### config.mk
export PLATFORM = ihp-sg13g2
export DESIGN_NAME = instruction_fetch
export DESIGN_NICKNAME = d
export VERILOG_FILES = /design/src/rtl/instruction_fetch.sv
export SDC_FILE = /design/constraint.sdc
export NUM_CORES = 1
export LEC_CHECK = 0
export BUFFER_PORTS_ARGS = -buffer_cell sg13g2_buf_2
export CORE_MARGIN = 22
export CORE_UTILIZATION = 55
export CTS_BUF_LIST = sg13g2_buf_4 sg13g2_buf_8
export DETAILED_ROUTE_END_ITERATION = 10
export GPL_TIMING_DRIVEN = 0
export PLACE_DENSITY = 0.84
export SLEW_MARGIN = 20
export SYNTH_ARGS = -nofsm -noshare
export SYNTH_HDL_FRONTEND = slang
export SYNTH_SLANG_ARGS = --single-unit
### constraint.sdc
create_clock -name clk -period 2.4 [get_ports clk]
set_input_delay 0.48 -clock clk [delete_from_list [all_inputs] [get_ports clk]]
set_output_delay 0.48 -clock clk [all_outputs]
set_load 0.02 [all_outputs]
### src/rtl/instruction_fetch.sv
// Instruction fetch: PC generation, imem request/response tracking and a small buffer
// feeding the decoder over valid/ready. Optional FETCH_MISALIGN_CHECK_EN adds fetch_fault.
module instruction_fetch #(
  parameter int unsigned        XLEN       = 32,
  parameter logic [XLEN-1:0]    RESET_PC   = '0,
  parameter int unsigned        FIFO_DEPTH = 2
) (
  input  logic            clk,
  input  logic            rst_n,
  input  logic            en,
  output logic            imem_req,
  output logic [XLEN-1:0] imem_addr,
  input  logic            imem_gnt,
  input  logic            imem_rvalid,
  input  logic [XLEN-1:0] imem_rdata,
  input  logic            redirect,
  input  logic [XLEN-1:0] redirect_pc,
  output logic            instr_valid,
  input  logic            instr_ready,
  output logic [XLEN-1:0] instr,
  output logic [XLEN-1:0] instr_pc
`ifdef FETCH_MISALIGN_CHECK_EN
  ,
  output logic            fetch_fault
`endif
);

  localparam int unsigned PtrW = (FIFO_DEPTH > 1) ? $clog2(FIFO_DEPTH) : 1;
  localparam int unsigned CntW = $clog2(FIFO_DEPTH + 1);
  localparam logic [CntW:0] DepthVal = (CntW + 1)'(FIFO_DEPTH);

  logic [XLEN-1:0] fetch_pc_q, fetch_pc_d;
  logic [XLEN-1:0] head_pc_q, head_pc_d;
  logic [XLEN-1:0] mem_q [FIFO_DEPTH];
  logic [PtrW-1:0] wr_ptr_q, wr_ptr_d, rd_ptr_q, rd_ptr_d;
  logic [CntW-1:0] fifo_cnt_q, fifo_cnt_d;
  logic [CntW-1:0] out_cnt_q, out_cnt_d;
  logic [CntW-1:0] drop_cnt_q, drop_cnt_d;
  logic [CntW:0]   occupancy;
  logic [XLEN-1:0] target_pc;
  logic            gnt_fire, push, pop, req_block;

`ifdef FETCH_MISALIGN_CHECK_EN
  logic fault_q, fault_d;

  always_comb begin
    fault_d = fault_q;
    if (redirect) fault_d = |redirect_pc[1:0];
  end

  always_ff @(posedge clk or negedge rst_n) begin
    if (!rst_n) fault_q <= 1'b0;
    else        fault_q <= fault_d;
  end

  assign fetch_fault = fault_q;
  assign req_block   = fault_q;
`else
  assign req_block   = 1'b0;
`endif

  // Low address bits of a redirect target are never used to fetch.
  assign target_pc = redirect_pc & ~(XLEN'(3));

  // Outstanding requests plus buffered words may never exceed the buffer size.
  assign occupancy = {1'b0, out_cnt_q} + {1'b0, fifo_cnt_q};

  assign imem_req    = en & ~redirect & ~req_block & (occupancy < DepthVal);
  assign imem_addr   = fetch_pc_q;
  assign gnt_fire    = imem_req & imem_gnt;
  assign instr_valid = (fifo_cnt_q != '0);
  assign instr       = mem_q[rd_ptr_q];
  assign instr_pc    = head_pc_q;
  assign pop         = instr_valid & instr_ready;
  assign push        = imem_rvalid & (drop_cnt_q == '0) & ~redirect;

  always_comb begin
    fetch_pc_d = fetch_pc_q;
    head_pc_d  = head_pc_q;
    wr_ptr_d   = wr_ptr_q;
    rd_ptr_d   = rd_ptr_q;
    fifo_cnt_d = fifo_cnt_q;
    drop_cnt_d = drop_cnt_q;
    out_cnt_d  = out_cnt_q + CntW'(gnt_fire) - CntW'(imem_rvalid);

    if (gnt_fire) fetch_pc_d = fetch_pc_q + XLEN'(4);
    if (imem_rvalid && (drop_cnt_q != '0)) drop_cnt_d = drop_cnt_q - CntW'(1);
    if (push) wr_ptr_d = wr_ptr_q + PtrW'(1);
    if (pop) begin
      rd_ptr_d  = rd_ptr_q + PtrW'(1);
      head_pc_d = head_pc_q + XLEN'(4);
    end
    fifo_cnt_d = fifo_cnt_q + CntW'(push) - CntW'(pop);

    // Flush: everything still outstanding after this cycle belongs to the old path.
    if (redirect) begin
      fetch_pc_d = target_pc;
      head_pc_d  = target_pc;
      wr_ptr_d   = '0;
      rd_ptr_d   = '0;
      fifo_cnt_d = '0;
      drop_cnt_d = out_cnt_q - CntW'(imem_rvalid);
    end
  end

  always_ff @(posedge clk or negedge rst_n) begin
    if (!rst_n) begin
      fetch_pc_q <= RESET_PC;
      head_pc_q  <= RESET_PC;
      wr_ptr_q   <= '0;
      rd_ptr_q   <= '0;
      fifo_cnt_q <= '0;
      out_cnt_q  <= '0;
      drop_cnt_q <= '0;
    end else begin
      fetch_pc_q <= fetch_pc_d;
      head_pc_q  <= head_pc_d;
      wr_ptr_q   <= wr_ptr_d;
      rd_ptr_q   <= rd_ptr_d;
      fifo_cnt_q <= fifo_cnt_d;
      out_cnt_q  <= out_cnt_d;
      drop_cnt_q <= drop_cnt_d;
    end
  end

  always_ff @(posedge clk or negedge rst_n) begin
    if (!rst_n) begin
      for (int i = 0; i < int'(FIFO_DEPTH); i++) mem_q[i] <= '0;
    end else if (push) begin
      mem_q[wr_ptr_q] <= imem_rdata;
    end
  end

endmodule

==> results.md, run 1 <==
- The flow ran to the end, but the final reports show violations.
- The checks that failed: fanout limit.
- In this run the vertical extent of the chip is 193 µm.
- Counting flops and latches in the post-synthesis netlist gives 132.
- The tree is rooted in a buf_8.
- For the final database, setup skew stands at 0.0108 ns.
- The number of filler instances in the final layout is 967.
- The leakage power figure is 0.540 µW.
- In the global route stage, overall resource usage came out at 10.9%.
- The post-synthesis instance area is 12300 µm².
- For this design the top-level I/O count stands at 169.
- The launching point of the worst reg2reg path is fifo_cnt_q[0].
- The worst setup path is captured at a flip-flop.
- Summed over all nets, wire length on Metal4 after detailed routing comes to 1300 µm.
- The source-to-sink clock delay at the later pin of the worst-skew pair is 0.30 ns.
- The number of tap instances is 0.
- The transition at the pin with the smallest max-transition slack is 0.419 ns.
- Data on the critical path arrives at its endpoint at 2.07 ns.
- Setup violations remaining at the end of the flow were counted as 0.
- The die footprint is 37400 µm².
- The number of hold buffers added after CTS was 0.
- For this configuration, the core starts out at a cell density of 55.8%.
- The top cell type by area accounts for 52.6% of the synthesized area.
- In this run, CTS created clock tree buffers numbering 49.
- After layout, the worst setup slack is 0.498 ns.
- Summed over all instances, the cell type with the most area after synthesis is dfrbpq_1.
- The number of buffers and inverters on the critical path is 7.
- The Metal2 wire length is 16300 µm.
- The number of warnings issued by yosys is 1.
- The number of antenna repair diodes is 0.
- Among all flip-flop cells after synthesis, the most frequent one is dfrbpq_1.
- The floorplan step set the die width to 193 µm.
- The worst-case IR drop observed on VDD is 10000 µV.
- The final critical path takes up 79.3% of the cycle.
- The weighted congestion at the end of routability-driven global placement is 0.559.
- In this run the core area contains 39 standard-cell rows.
- The initial antenna violation count was 0.
- The worst slack on hold paths is 0.314 ns.
- Subtracting the final worst setup slack from the clock period gives 1.90 ns.
- The cell at the slowest stage of the critical path is buf_1.
- TritonCTS built the clock tree.
- The sequential share of the synthesized area is 52.6%.
- STA classifies the critical path startpoint as an input pin.
- The most repeated cell in the gate-level netlist after synthesis is dfrbpq_1.
- In this run the most critical hold path is launched from out_cnt_q[1].
- Max-cap violations in this run came to 0.
- The final core area utilization is 69.7%.
- For the worst setup path, the data required time is 2.57 ns.
- The floorplan step defined a core boundary enclosing 22000 µm².
- The setup TNS is 0 ns.
- The global-route wire length before repair is 45500 µm.
- In this run the post-CTS setup repair buffer count came out at 0.
- Setup repair after global routing left no endpoint under its margin.
- The uppermost signal routing layer after detailed routing is Metal5.
- The biggest cell delay along the critical path is 0.20 ns.
- Detailed placement ended at an HPWL of 24000 µm.
- The max-fanout violation count is 1.
- Using the TritonRoute via totals, the vias-per-cell ratio works out to 6.63.
- The mean area per synthesized cell is 19.6 µm².
- The final-report hold violation count was 0.
- The first detailed-routing pass ran for 5 iterations.
- Entering global routing, the biggest net connects 17 pins.
- From synthesis to final layout, the design area changed by 24.8%.
- The maximum achievable frequency is 526 MHz.
- The H-tree was split into 5 levels.
- The setup slack at placement is 0.196 ns.
- In this run the worst setup path begins at redirect.
- After synthesis, the netlist uses 34 different library cells.
- The count of buffers added on input and output ports is 161.
- In this run the worst path has a maximum fanout of 8.
- Sorting the synthesized cells by area gives the leading types as dfrbpq_1 53%, mux2_1 15%, o21ai_1 4.1%.
- The length of routed Metal3 wiring is 13200 µm.
- Synthesis produced a netlist whose cell count is 628.
- For this design the ratio of total power to cell area is 535 nW/µm².
- The iteration-0 DRC count of the detailed router is 528.
- The critical path goes through buf_2 -> buf_1 -> nor2_1 -> and4_1 -> buf_2 -> buf_2 -> buf_1 -> buf_2 -> buf_1 -> a21oi_1 -> o21ai_1.
- Counting stages on the worst path, the most repeated cell is buf_2.
- Of the cells placed in the final design, the portion with a size suffix greater than 1 is 26.5%.
- In this run the deepest clock path goes through 3 buffers.
- After global routing the overflow that remains totals 0.
- In this run, post-CTS repair resized a total of 0 instances.
- After clock tree synthesis, the clock-pin slew on the worst setup and hold paths is 0.02 ns.
- The worst hold path belongs to the class reg2reg.
- By count the netlist is led by 132 x dfrbpq_1, 102 x mux2_1, 55 x o21ai_1.
- For this block, the routed nets add up to 30800 µm of wire.
- The average wire per standard cell is 34.3 µm.
- The net total in the final layout is 967.
- The number of global-route vias before repair was 6101.
- The count of final max-slew check failures is 0.
- The total DRC errors in the routed layout is 0.
- The routed layout has 5957 vias.
- The max-slew headroom at the worst pin is 83.3%.
- The detail route stage leaves a number of antenna-violating nets equal to 0.
- By startpoint and endpoint, the worst setup path is classified as in2reg.
- The worst setup slack for register-to-register paths is 0.63 ns.
- The CTS sink count is 132.
- The kind of cell adding the most delay to the critical path is buffers and inverters.
==> sequential cells by signal (all words and copies together), names as in the netlist <==
register    count
drop_cnt_q      2
wr_ptr_q        1
instr_pc       30
out_cnt_q       2
imem_addr      30
fifo_cnt_q      2
rd_ptr_q        1
mem_q          64
==> routing by layer <==
metal | vias to the layer above | track usage (%)
Metal1 | 2874 | -
Metal2 | 2851 | 28.5
Metal5 | - | 0
Metal3 | 220 | 16.4
Metal4 | 12 | 0.268
==> metrics by stage <==
step / instance area [µm²] / std cells / power, µW
4_1_cts: 15300 / 898 / 8200
5_1_grt: 15300 / 898 / 8470
3_5_place_dp: 14200 / 845 / 5950
6_report: 15300 / 898 / 8210
3_3_place_gp: 13800 / 792 / 5830
2_1_floorplan: 12300 / 631 / 5220
==> final timing paths <==
| kind | depth (start not counted) | endpoint |
|---|---|---|
| max in group asynchronous | 5 | instr_pc[12] |
| worst min-delay path | 1 | out_cnt_q[1] |
| worst min register to register | 1 | out_cnt_q[1] |
| worst max register to register | 10 | instr_pc[22] |
| min in group asynchronous | 2 | mem_q[32] |
| worst max-delay path | 11 | imem_addr[16] |
==> logic make-up after synthesis <==
family | after synthesis | synth area share, %
mux | 102 | 15.1
flops | 132 | 52.6
buf+inv | 57 | 4.70
other cells | 1 | 0.0591
simple gates | 219 | 17.0
xor+xnor | 38 | 4.49
compound gates | 79 | 6.04
==> layout make-up <==
cell class,instances,area (µm²),share of cell area (%)
tie cells,4,29.0,0.189
repair buffers,214,1850,12.0
clock buffers,49,1160,7.54
multi-input cells,438,5230,34.1
plain buffers,43,501,3.27
inverters,14,76.2,0.497
flip-flops and latches,132,6470,42.2
clock inverters,4,21.8,0.142
==> placed cells by master (no fill, tap or decap), drive strengths merged <==
| master | n |
|---|---|
| buf | 306 |
| or3 | 9 |
| inv | 18 |
| or2 | 1 |
| nand2b | 9 |
| o21ai | 55 |
| a21oi | 14 |
| nor4 | 3 |
| a22oi | 8 |
| nor2b | 7 |
| nand3 | 30 |
| nor3 | 15 |
| nor2 | 22 |
| nand2 | 56 |
| tielo | 4 |
| dfrbpq | 132 |
| and3 | 3 |
| nand3b | 6 |
| xor2 | 19 |
| a221oi | 2 |
| and2 | 15 |
| xnor2 | 19 |
| and4 | 7 |
| or4 | 4 |
| nand4 | 32 |
| mux2 | 102 |
==> worst reg2reg max path, stage by stage, from the launching register on <==
cell	delay, ns
dfrbpq_1	0.17
buf_4	0.10
o21ai_1	0.07
buf_4	0.09
buf_1	0.17
nor3_2	0.23
buf_2	0.15
buf_1	0.20
nand4_1	0.17
xor2_1	0.13
o21ai_1	0.12
==> report_power, final <==
group / switching, µW / total [µW] / internal (µW)
Combinational: 878 / 1770 / 896
Sequential: 304 / 4190 / 3880
Clock: 752 / 2250 / 1500
Total: 1930 / 8210 / 6270
Note: power is estimated with default switching activity, not from simulation.
==> inputs of run 2 (changes only) <==
- clock period: 2.4 -> 1.8 ns (I/O delays scaled with it)
==> results.md, run 2 (synthesized netlist as in run 1, its figures left out) <==
- The count of maximum capacitance violations is 0 (unchanged).
- The number of tap instances is 0 (unchanged).
- The switching power came to 2580 µW (was 1930 µW).
- The top-level I/O count came to 169 (unchanged).
- The transition at the pin with the smallest max-transition slack is 0.344 ns (was 0.419 ns).
- The source-to-sink clock delay at the later pin of the worst-skew pair is 0.30 ns (about the same).
- The setup TNS is 0 ns (unchanged).
- The Metal2 wire length is 16400 µm (was 16300 µm).
- The number of iterations in the first detailed-routing pass is 5 (unchanged).
- The register with the most flip-flops is mem_q (unchanged).
- The largest vdd supply drop is 13300 µV (was 10000 µV).
- The register share of total power is 51.0% (about the same).
- The share of final-layout standard cells stronger than drive strength 1 was 26.9% (was 26.5%).
- The area added between synthesis and finish was 25.2% (was 24.8%).
- Static timing analysis puts the maximum clock frequency at 585 MHz.
- The number of routed nets with antenna violations is 0 (unchanged).
- The largest net degree at the start of global routing came to 17 (unchanged).
- The clock share of power was 27.4% (about the same).
- The worst path in the final design needs a cycle of 1.71 ns, including I/O delays and setup.
- The start-to-end type of the worst setup path is in2reg (unchanged).
- The final-report hold violation count is 0 (unchanged).
- The number of antenna repair diodes is 0 (unchanged).
- The clock transition time at the flip-flop clock pins of the worst setup and hold paths was 0.02 ns (about the same).
- The hold buffer count at CTS is 0 (unchanged).
- The die footprint was 37400 µm² (unchanged).
- The total DRC errors in the routed layout is 0 (unchanged).
- The leakage power figure is 0.539 µW (was 0.540 µW).
- The total power per unit cell area is 712 nW/µm² (was 535 nW/µm²).
- The switching fraction of total power was 23.6% (about the same).
- The number of buffers created by CTS is 49 (unchanged).
- The initial core utilization was 55.8% (unchanged).
- Violated checks: fanout limit (unchanged).
- The total via count after detailed routing is 5954 (was 5957).
- The final core area utilization is 69.9% (was 69.7%).
- The max-fanout violation count is 1 (unchanged).
- The number of setup violations in the final report was 0 (unchanged).
- The master cell of the clock root buffer is buf_8 (unchanged).
- The number of filler instances in the final layout is 964 (was 967).
- The standard-cell row count is 39 (unchanged).
- The detailed-placement wirelength estimate was 24000 µm (unchanged).
- The register area is 6470 µm² (unchanged).
- The clock skew after layout came to 0.00888 ns (was 0.0108 ns).
- The overall power consumption is 10900 µW (was 8210 µW).
- The uppermost signal routing layer after detailed routing is Metal5 (unchanged).
- The initial antenna violation count is 0 (unchanged).
- The average wire per standard cell is 34.2 µm (was 34.3 µm).
- The area inside the core boundary was 22000 µm² (unchanged).
- The number of buffers on the longest clock path was 3 (unchanged).
- The die outline height came to 193 µm (unchanged).
- The total grt overflow was 0 (unchanged).
- The number of global-route vias before repair is 6101 (unchanged).
- The internal power component is 8370 µW (was 6270 µW).
- The max-slew headroom at the worst pin came to 86.3% (was 83.3%).
- The level count of the clock H-tree is 5 (unchanged).
- The weighted congestion at the end of routability-driven global placement is 0.559 (unchanged).
- The combinational share of power is 21.7% (was 21.6%).
- The data arrival time of the worst path is 1.87 ns (was 2.07 ns).
- The worst setup slack for register-to-register paths was 0.12 ns (was 0.63 ns).
- The count of final max-slew check failures was 0 (unchanged).
- The CTS sink count is 132 (unchanged).
- The most common cell after layout, fill and taps aside is buf_2 (unchanged).
- The worst path required time was 1.97 ns (was 2.57 ns).
- The global-route wire length before repair is 45500 µm (unchanged).
- The iteration-0 DRC count of the detailed router is 526 (was 528).
- The class of the tightest hold or removal check is in2reg (was reg2reg).
- The length of routed Metal3 wiring came to 13200 µm (about the same).
- The net total in the final layout is 972 (was 967).
- The mean number of vias per cell is 6.59 (was 6.63).
- The width of the die came to 193 µm (unchanged).
- Result of the run: complete, but fails checks (unchanged).
- The all-layer global routing usage is 10.9% (unchanged).
- Most frequent cells in the layout: 174 x buf_2, 132 x dfrbpq_1, 102 x mux2_1 (was 169 x buf_2, 132 x dfrbpq_1, 102 x mux2_1).
- The nature of the critical path endpoint is a flip-flop (unchanged).
- The total area of multi-input combinational cells is 5230 µm² (unchanged).
- The flip-flop count of the largest register, all copies and words added is 64 (unchanged).
- The share of the clock period used by the worst path after layout is 94.9%.
- The CTS tree is built (unchanged).
- The detailed-route wire length is 30900 µm (was 30800 µm).
- Setup repair after global routing missed its margin: false (unchanged).
- The sum of Metal4 wire segment lengths after detailed routing is 1330 µm (was 1300 µm).
- The count of buffers inserted at the top-level ports is 161 (unchanged).
- The biggest fanout along the worst timing path was 8 (unchanged).
- The type of origin of the critical path is an input pin (unchanged).
run 2: cell types whose count changed in the layout (fill, tap and decap cells not counted):
| cell | before | now |
|---|---|---|
| buf_2 | 169 | 174 |
run 2: path summary, 6_finish.rpt:
path,startpoint,endpoint,cells past startpoint
worst max-delay path,redirect,imem_addr[16],11
worst min-delay path,redirect_pc[31],instr_pc[31],3
worst max register to register,fifo_cnt_q[0],instr_pc[22],10
worst min register to register,out_cnt_q[1],out_cnt_q[1],1
max in group asynchronous,rst_n,instr_pc[12],5
min in group asynchronous,rst_n,mem_q[32],2
run 2: what timing repair did:
action,in CTS,in global routing
setup endpoints to repair,0,25
gates resized for setup,0,4
endpoints found under the hold margin,0,0
setup buffers,0,5
run 2: area by class of cell:
class / count / share of cell area, %
Clock buffer: 49 / 7.52
Tie cell: 4 / 0.189
Timing Repair Buffer: 219 / 12.3
Multi-Input combinational cell: 438 / 34.0
Clock inverter: 4 / 0.142
Buffer: 43 / 3.26
Sequential cell: 132 / 42.1
Inverter: 14 / 0.496
run 2: power by group through the flow:
stage	Clock, µW	Combinational, µW	Sequential (µW)
final	2990	2370	5580
after global routing	3130	2540	5640
after CTS	2990	2380	5570
after detailed placement	0	2340	5600
after global placement	0	2230	5540
after floorplan	0	1420	5550
run 2: routing by layer:
metal   up-vias  GRT usage, %
Metal4        3         0.268
Metal2     2853          28.5
Metal1     2881             -
Metal3      217          16.4
Metal5        -             0
run 2: stage by stage:
stage | setup WS [ns] | hold slack, ns | cell area (µm²) | instances
2_1_floorplan | 0.431 | 0.280 | 12300 | 631
4_1_cts | 0.0131 | 0.241 | 15300 | 898
6_report | 0.0910 | 0.250 | 15400 | 903
5_1_grt | 0.00541 | 0.235 | 15400 | 903
3_3_place_gp | -0.403 | 0.300 | 13800 | 792
3_5_place_dp | -0.284 | 0.307 | 14200 | 845
run 2: worst max-delay path, stage by stage:
cell and delay [ns]:
buf_2 0.07, buf_1 0.19, nor2_1 0.15, and4_1 0.18, buf_2 0.13, buf_2 0.12
buf_1 0.19, buf_2 0.15, buf_2 0.15, a21oi_1 0.09, o21ai_1 0.10
==> inputs of run 3 (changes only) <==
- BUFFER_PORTS_ARGS: -buffer_cell sg13g2_buf_2 -> unset
- CORE_MARGIN: 22 -> 30
- DONT_BUFFER_PORTS: unset -> 1
- PLACE_DENSITY: 0.84 -> 0.75
==> results.md, run 3 (synthesized netlist as in run 1, its figures left out) <==
- Result of the run: complete, but fails checks (unchanged).
- Violated checks: fanout limit (unchanged).
- The CTS sink count is 132 (unchanged).
- The number of setup violations in the final report was 0 (unchanged).
- The final-report hold violation count is 0 (unchanged).
- The all-layer global routing usage came to 8.99% (was 10.9%).
- The largest vdd supply drop is 6110 µV (was 13300 µV).
- The CTS tree was built (unchanged).
- The total grt overflow is 0 (unchanged).
- The worst path required time came to 1.97 ns (about the same).
- The source-to-sink clock delay at the later pin of the worst-skew pair is 0.31 ns (was 0.30 ns).
- The global routing's busiest layer is Metal2 (unchanged).
- The most common cell after layout, fill and taps aside is dfrbpq_1 (was buf_2).
- The mean number of vias per cell is 7.40 (was 6.59).
- The non-filler instance count after layout is 716 (was 903).
- The number of iterations in the first detailed-routing pass came to 4 (was 5).
- The cell count of the worst hold path is 1 (was 3).
- The time the final worst path needs with I/O delays and setup is 1.71 ns (about the same).
- The max-slew headroom at the worst pin is 85.9% (was 86.3%).
- The total via count after detailed routing is 5299 (was 5954).
- The biggest cell delay along the critical path is 0.20 ns (was 0.19 ns).
- The cell at the slowest stage of the critical path is buf_1 (unchanged).
- The initial antenna violation count came to 0 (unchanged).
- The biggest fanout along the worst timing path is 8 (unchanged).
- The start-to-end type of the worst setup path is in2reg (unchanged).
- The clock skew after layout is 0.00879 ns (was 0.00888 ns).
- The register area was 6470 µm² (unchanged).
- The most used cell along the critical path is buf_2 (unchanged).
- The average wire per standard cell was 42.1 µm (was 34.2 µm).
- The number of routed nets with antenna violations is 0 (unchanged).
- The depth of the worst register-to-register path is 10 (unchanged).
- The Metal2 capacity usage during global routing was 22.6% (was 28.5%).
- The transition at the pin with the smallest max-transition slack is 0.353 ns (was 0.344 ns).
- The number of buffers on the longest clock path is 3 (unchanged).
- The top-level I/O count is 169 (unchanged).
- The net total in the final layout is 785 (was 972).
- Setup repair after global routing missed its margin: false (unchanged).
- The die footprint was 43900 µm² (was 37400 µm²).
- The setup TNS is 0 ns (unchanged).
- The width of the die was 209 µm (was 193 µm).
- The maximum achievable frequency came to 586 MHz (was 585 MHz).
- The share of final-layout standard cells stronger than drive strength 1 is 11.2% (was 26.9%).
- The total power per unit cell area is 759 nW/µm² (was 712 nW/µm²).
- The count of final max-slew check failures is 0 (unchanged).
- The class of the tightest hold or removal check is in2reg (unchanged).
- The flip-flop count of the largest register, all copies and words added was 64 (unchanged).
- The register with the most flip-flops is mem_q (unchanged).
- The total area of multi-input combinational cells was 5230 µm² (unchanged).
- The detailed-route wire length is 30100 µm (was 30900 µm).
- The iteration-0 DRC count of the detailed router is 340 (was 526).
- The master cell of the clock root buffer is buf_8 (unchanged).
- The global-route track usage on Metal4 is 0.432% (was 0.268%).
- The number of tap instances was 0 (unchanged).
- The total DRC errors in the routed layout is 0 (unchanged).
- The max-fanout violation count is 1 (unchanged).
- List of cells traversed by the critical path: buf_2 -> buf_1 -> nor2_1 -> and4_1 -> buf_2 -> buf_2 -> buf_2 -> buf_2 -> buf_2 -> a21oi_1 -> o21ai_1 (was buf_2 -> buf_1 -> nor2_1 -> and4_1 -> buf_2 -> buf_2 -> buf_1 -> buf_2 -> buf_2 -> a21oi_1 -> o21ai_1).
- The weighted congestion at the end of routability-driven global placement is 0.581 (was 0.559).
- The detailed-placement wirelength estimate came to 23000 µm (was 24000 µm).
- The initial core utilization is 56.0% (was 55.8%).
- The number of buffers created by CTS is 49 (unchanged).
- The final core area utilization is 62.6% (was 69.9%).
- The standard-cell row count is 39 (unchanged).
- Most frequent cells in the layout: 132 x dfrbpq_1, 102 x mux2_1, 56 x buf_8 (was 174 x buf_2, 132 x dfrbpq_1, 102 x mux2_1).
- The Metal3 global-route usage came to 13.9% (was 16.4%).
- The share of the clock period used by the worst path after layout came to 94.8% (was 94.9%).
- The number of filler instances in the final layout came to 1038 (was 964).
- The hold buffer count at CTS is 0 (unchanged).
- The worst slack on hold paths is 0.141 ns (was 0.250 ns).
- The type of origin of the critical path was an input pin (unchanged).
- The worst path setup slack after routing is 0.0927 ns (was 0.0910 ns).
- The data arrival time of the worst path is 1.88 ns (was 1.87 ns).
- The setup slack at placement is -0.387 ns (was -0.284 ns).
- The area added between synthesis and finish was 11.7% (was 25.2%).
- The clock transition time at the flip-flop clock pins of the worst setup and hold paths is 0.02 ns (about the same).
- The die outline height came to 209 µm (was 193 µm).
- The number of antenna repair diodes is 0 (unchanged).
- The number of cells after detailed placement came to 661 (was 845).
- The leakage power figure came to 0.614 µW (was 0.539 µW).
- The area inside the core boundary is 21900 µm² (was 22000 µm²).
- The number of global-route vias before repair is 5313 (was 6101).
- The level count of the clock H-tree is 5 (unchanged).
- The nature of the critical path endpoint is a flip-flop (unchanged).
- The largest net degree at the start of global routing is 133 (was 17).
- The global-route wire length before repair is 43600 µm (was 45500 µm).
- The count of maximum capacitance violations came to 0 (unchanged).
- The count of buffers inserted at the top-level ports is 0 (was 161).
-- run 3: changes by cell type in the layout (fill, tap and decap cells not counted), sizes merged --
cell	change
buf	-187
-- run 3: metrics by stage --
stage,instance area (µm²),power (µW)
final,13700,10400
after global placement,12300,7350
after detailed placement,12500,7460
after global routing,13700,10800
after floorplan,12300,6960
after CTS,13700,10500
-- run 3: routing by layer --
layer	part of all wire [%]	wire [µm]	up-vias
Metal1	-	-	2511
Metal3	44	13200	242
Metal2	50	15100	2546
Metal4	5.8	1730	0
Metal5	0	0	-
-- run 3: final cells by class --
cell class,count,area share [%]
Inverter,14,0.555
Sequential cell,132,47.1
Clock buffer,49,8.42
Buffer,43,3.65
Tie cell,4,0.212
Clock inverter,4,0.159
Multi-Input combinational cell,438,38.1
Timing Repair Buffer,32,1.73
-- run 3: path summary, 6_finish.rpt --
kind,slack [ns],startpoint,end
min in group asynchronous,0.17,rst_n,imem_addr[5]
worst max-delay path,0.09,redirect,imem_addr[16]
worst min-delay path,0.14,imem_rvalid,drop_cnt_q[1]
max in group asynchronous,1.49,rst_n,mem_q[38]
worst max register to register,0.13,fifo_cnt_q[0],instr_pc[31]
worst min register to register,0.31,out_cnt_q[1],out_cnt_q[1]
-- run 3: where the power goes --
part / internal (µW) / switching [µW] / total, µW
Combinational: 862 / 881 / 1740
Sequential: 5180 / 515 / 5690
Clock: 1990 / 988 / 2980
-- run 3: critical path, delay by kind of cell --
kind | cells | cell delay (ns)
compound gates | 2 | 0.20
buf+inv | 7 | 0.99
simple gates | 2 | 0.33
-- run 3: timing repair --
item,in CTS,in global routing
resized for setup,1,2
setup buffers,1,1
pin swaps,1,1
setup endpoints to repair,9,14
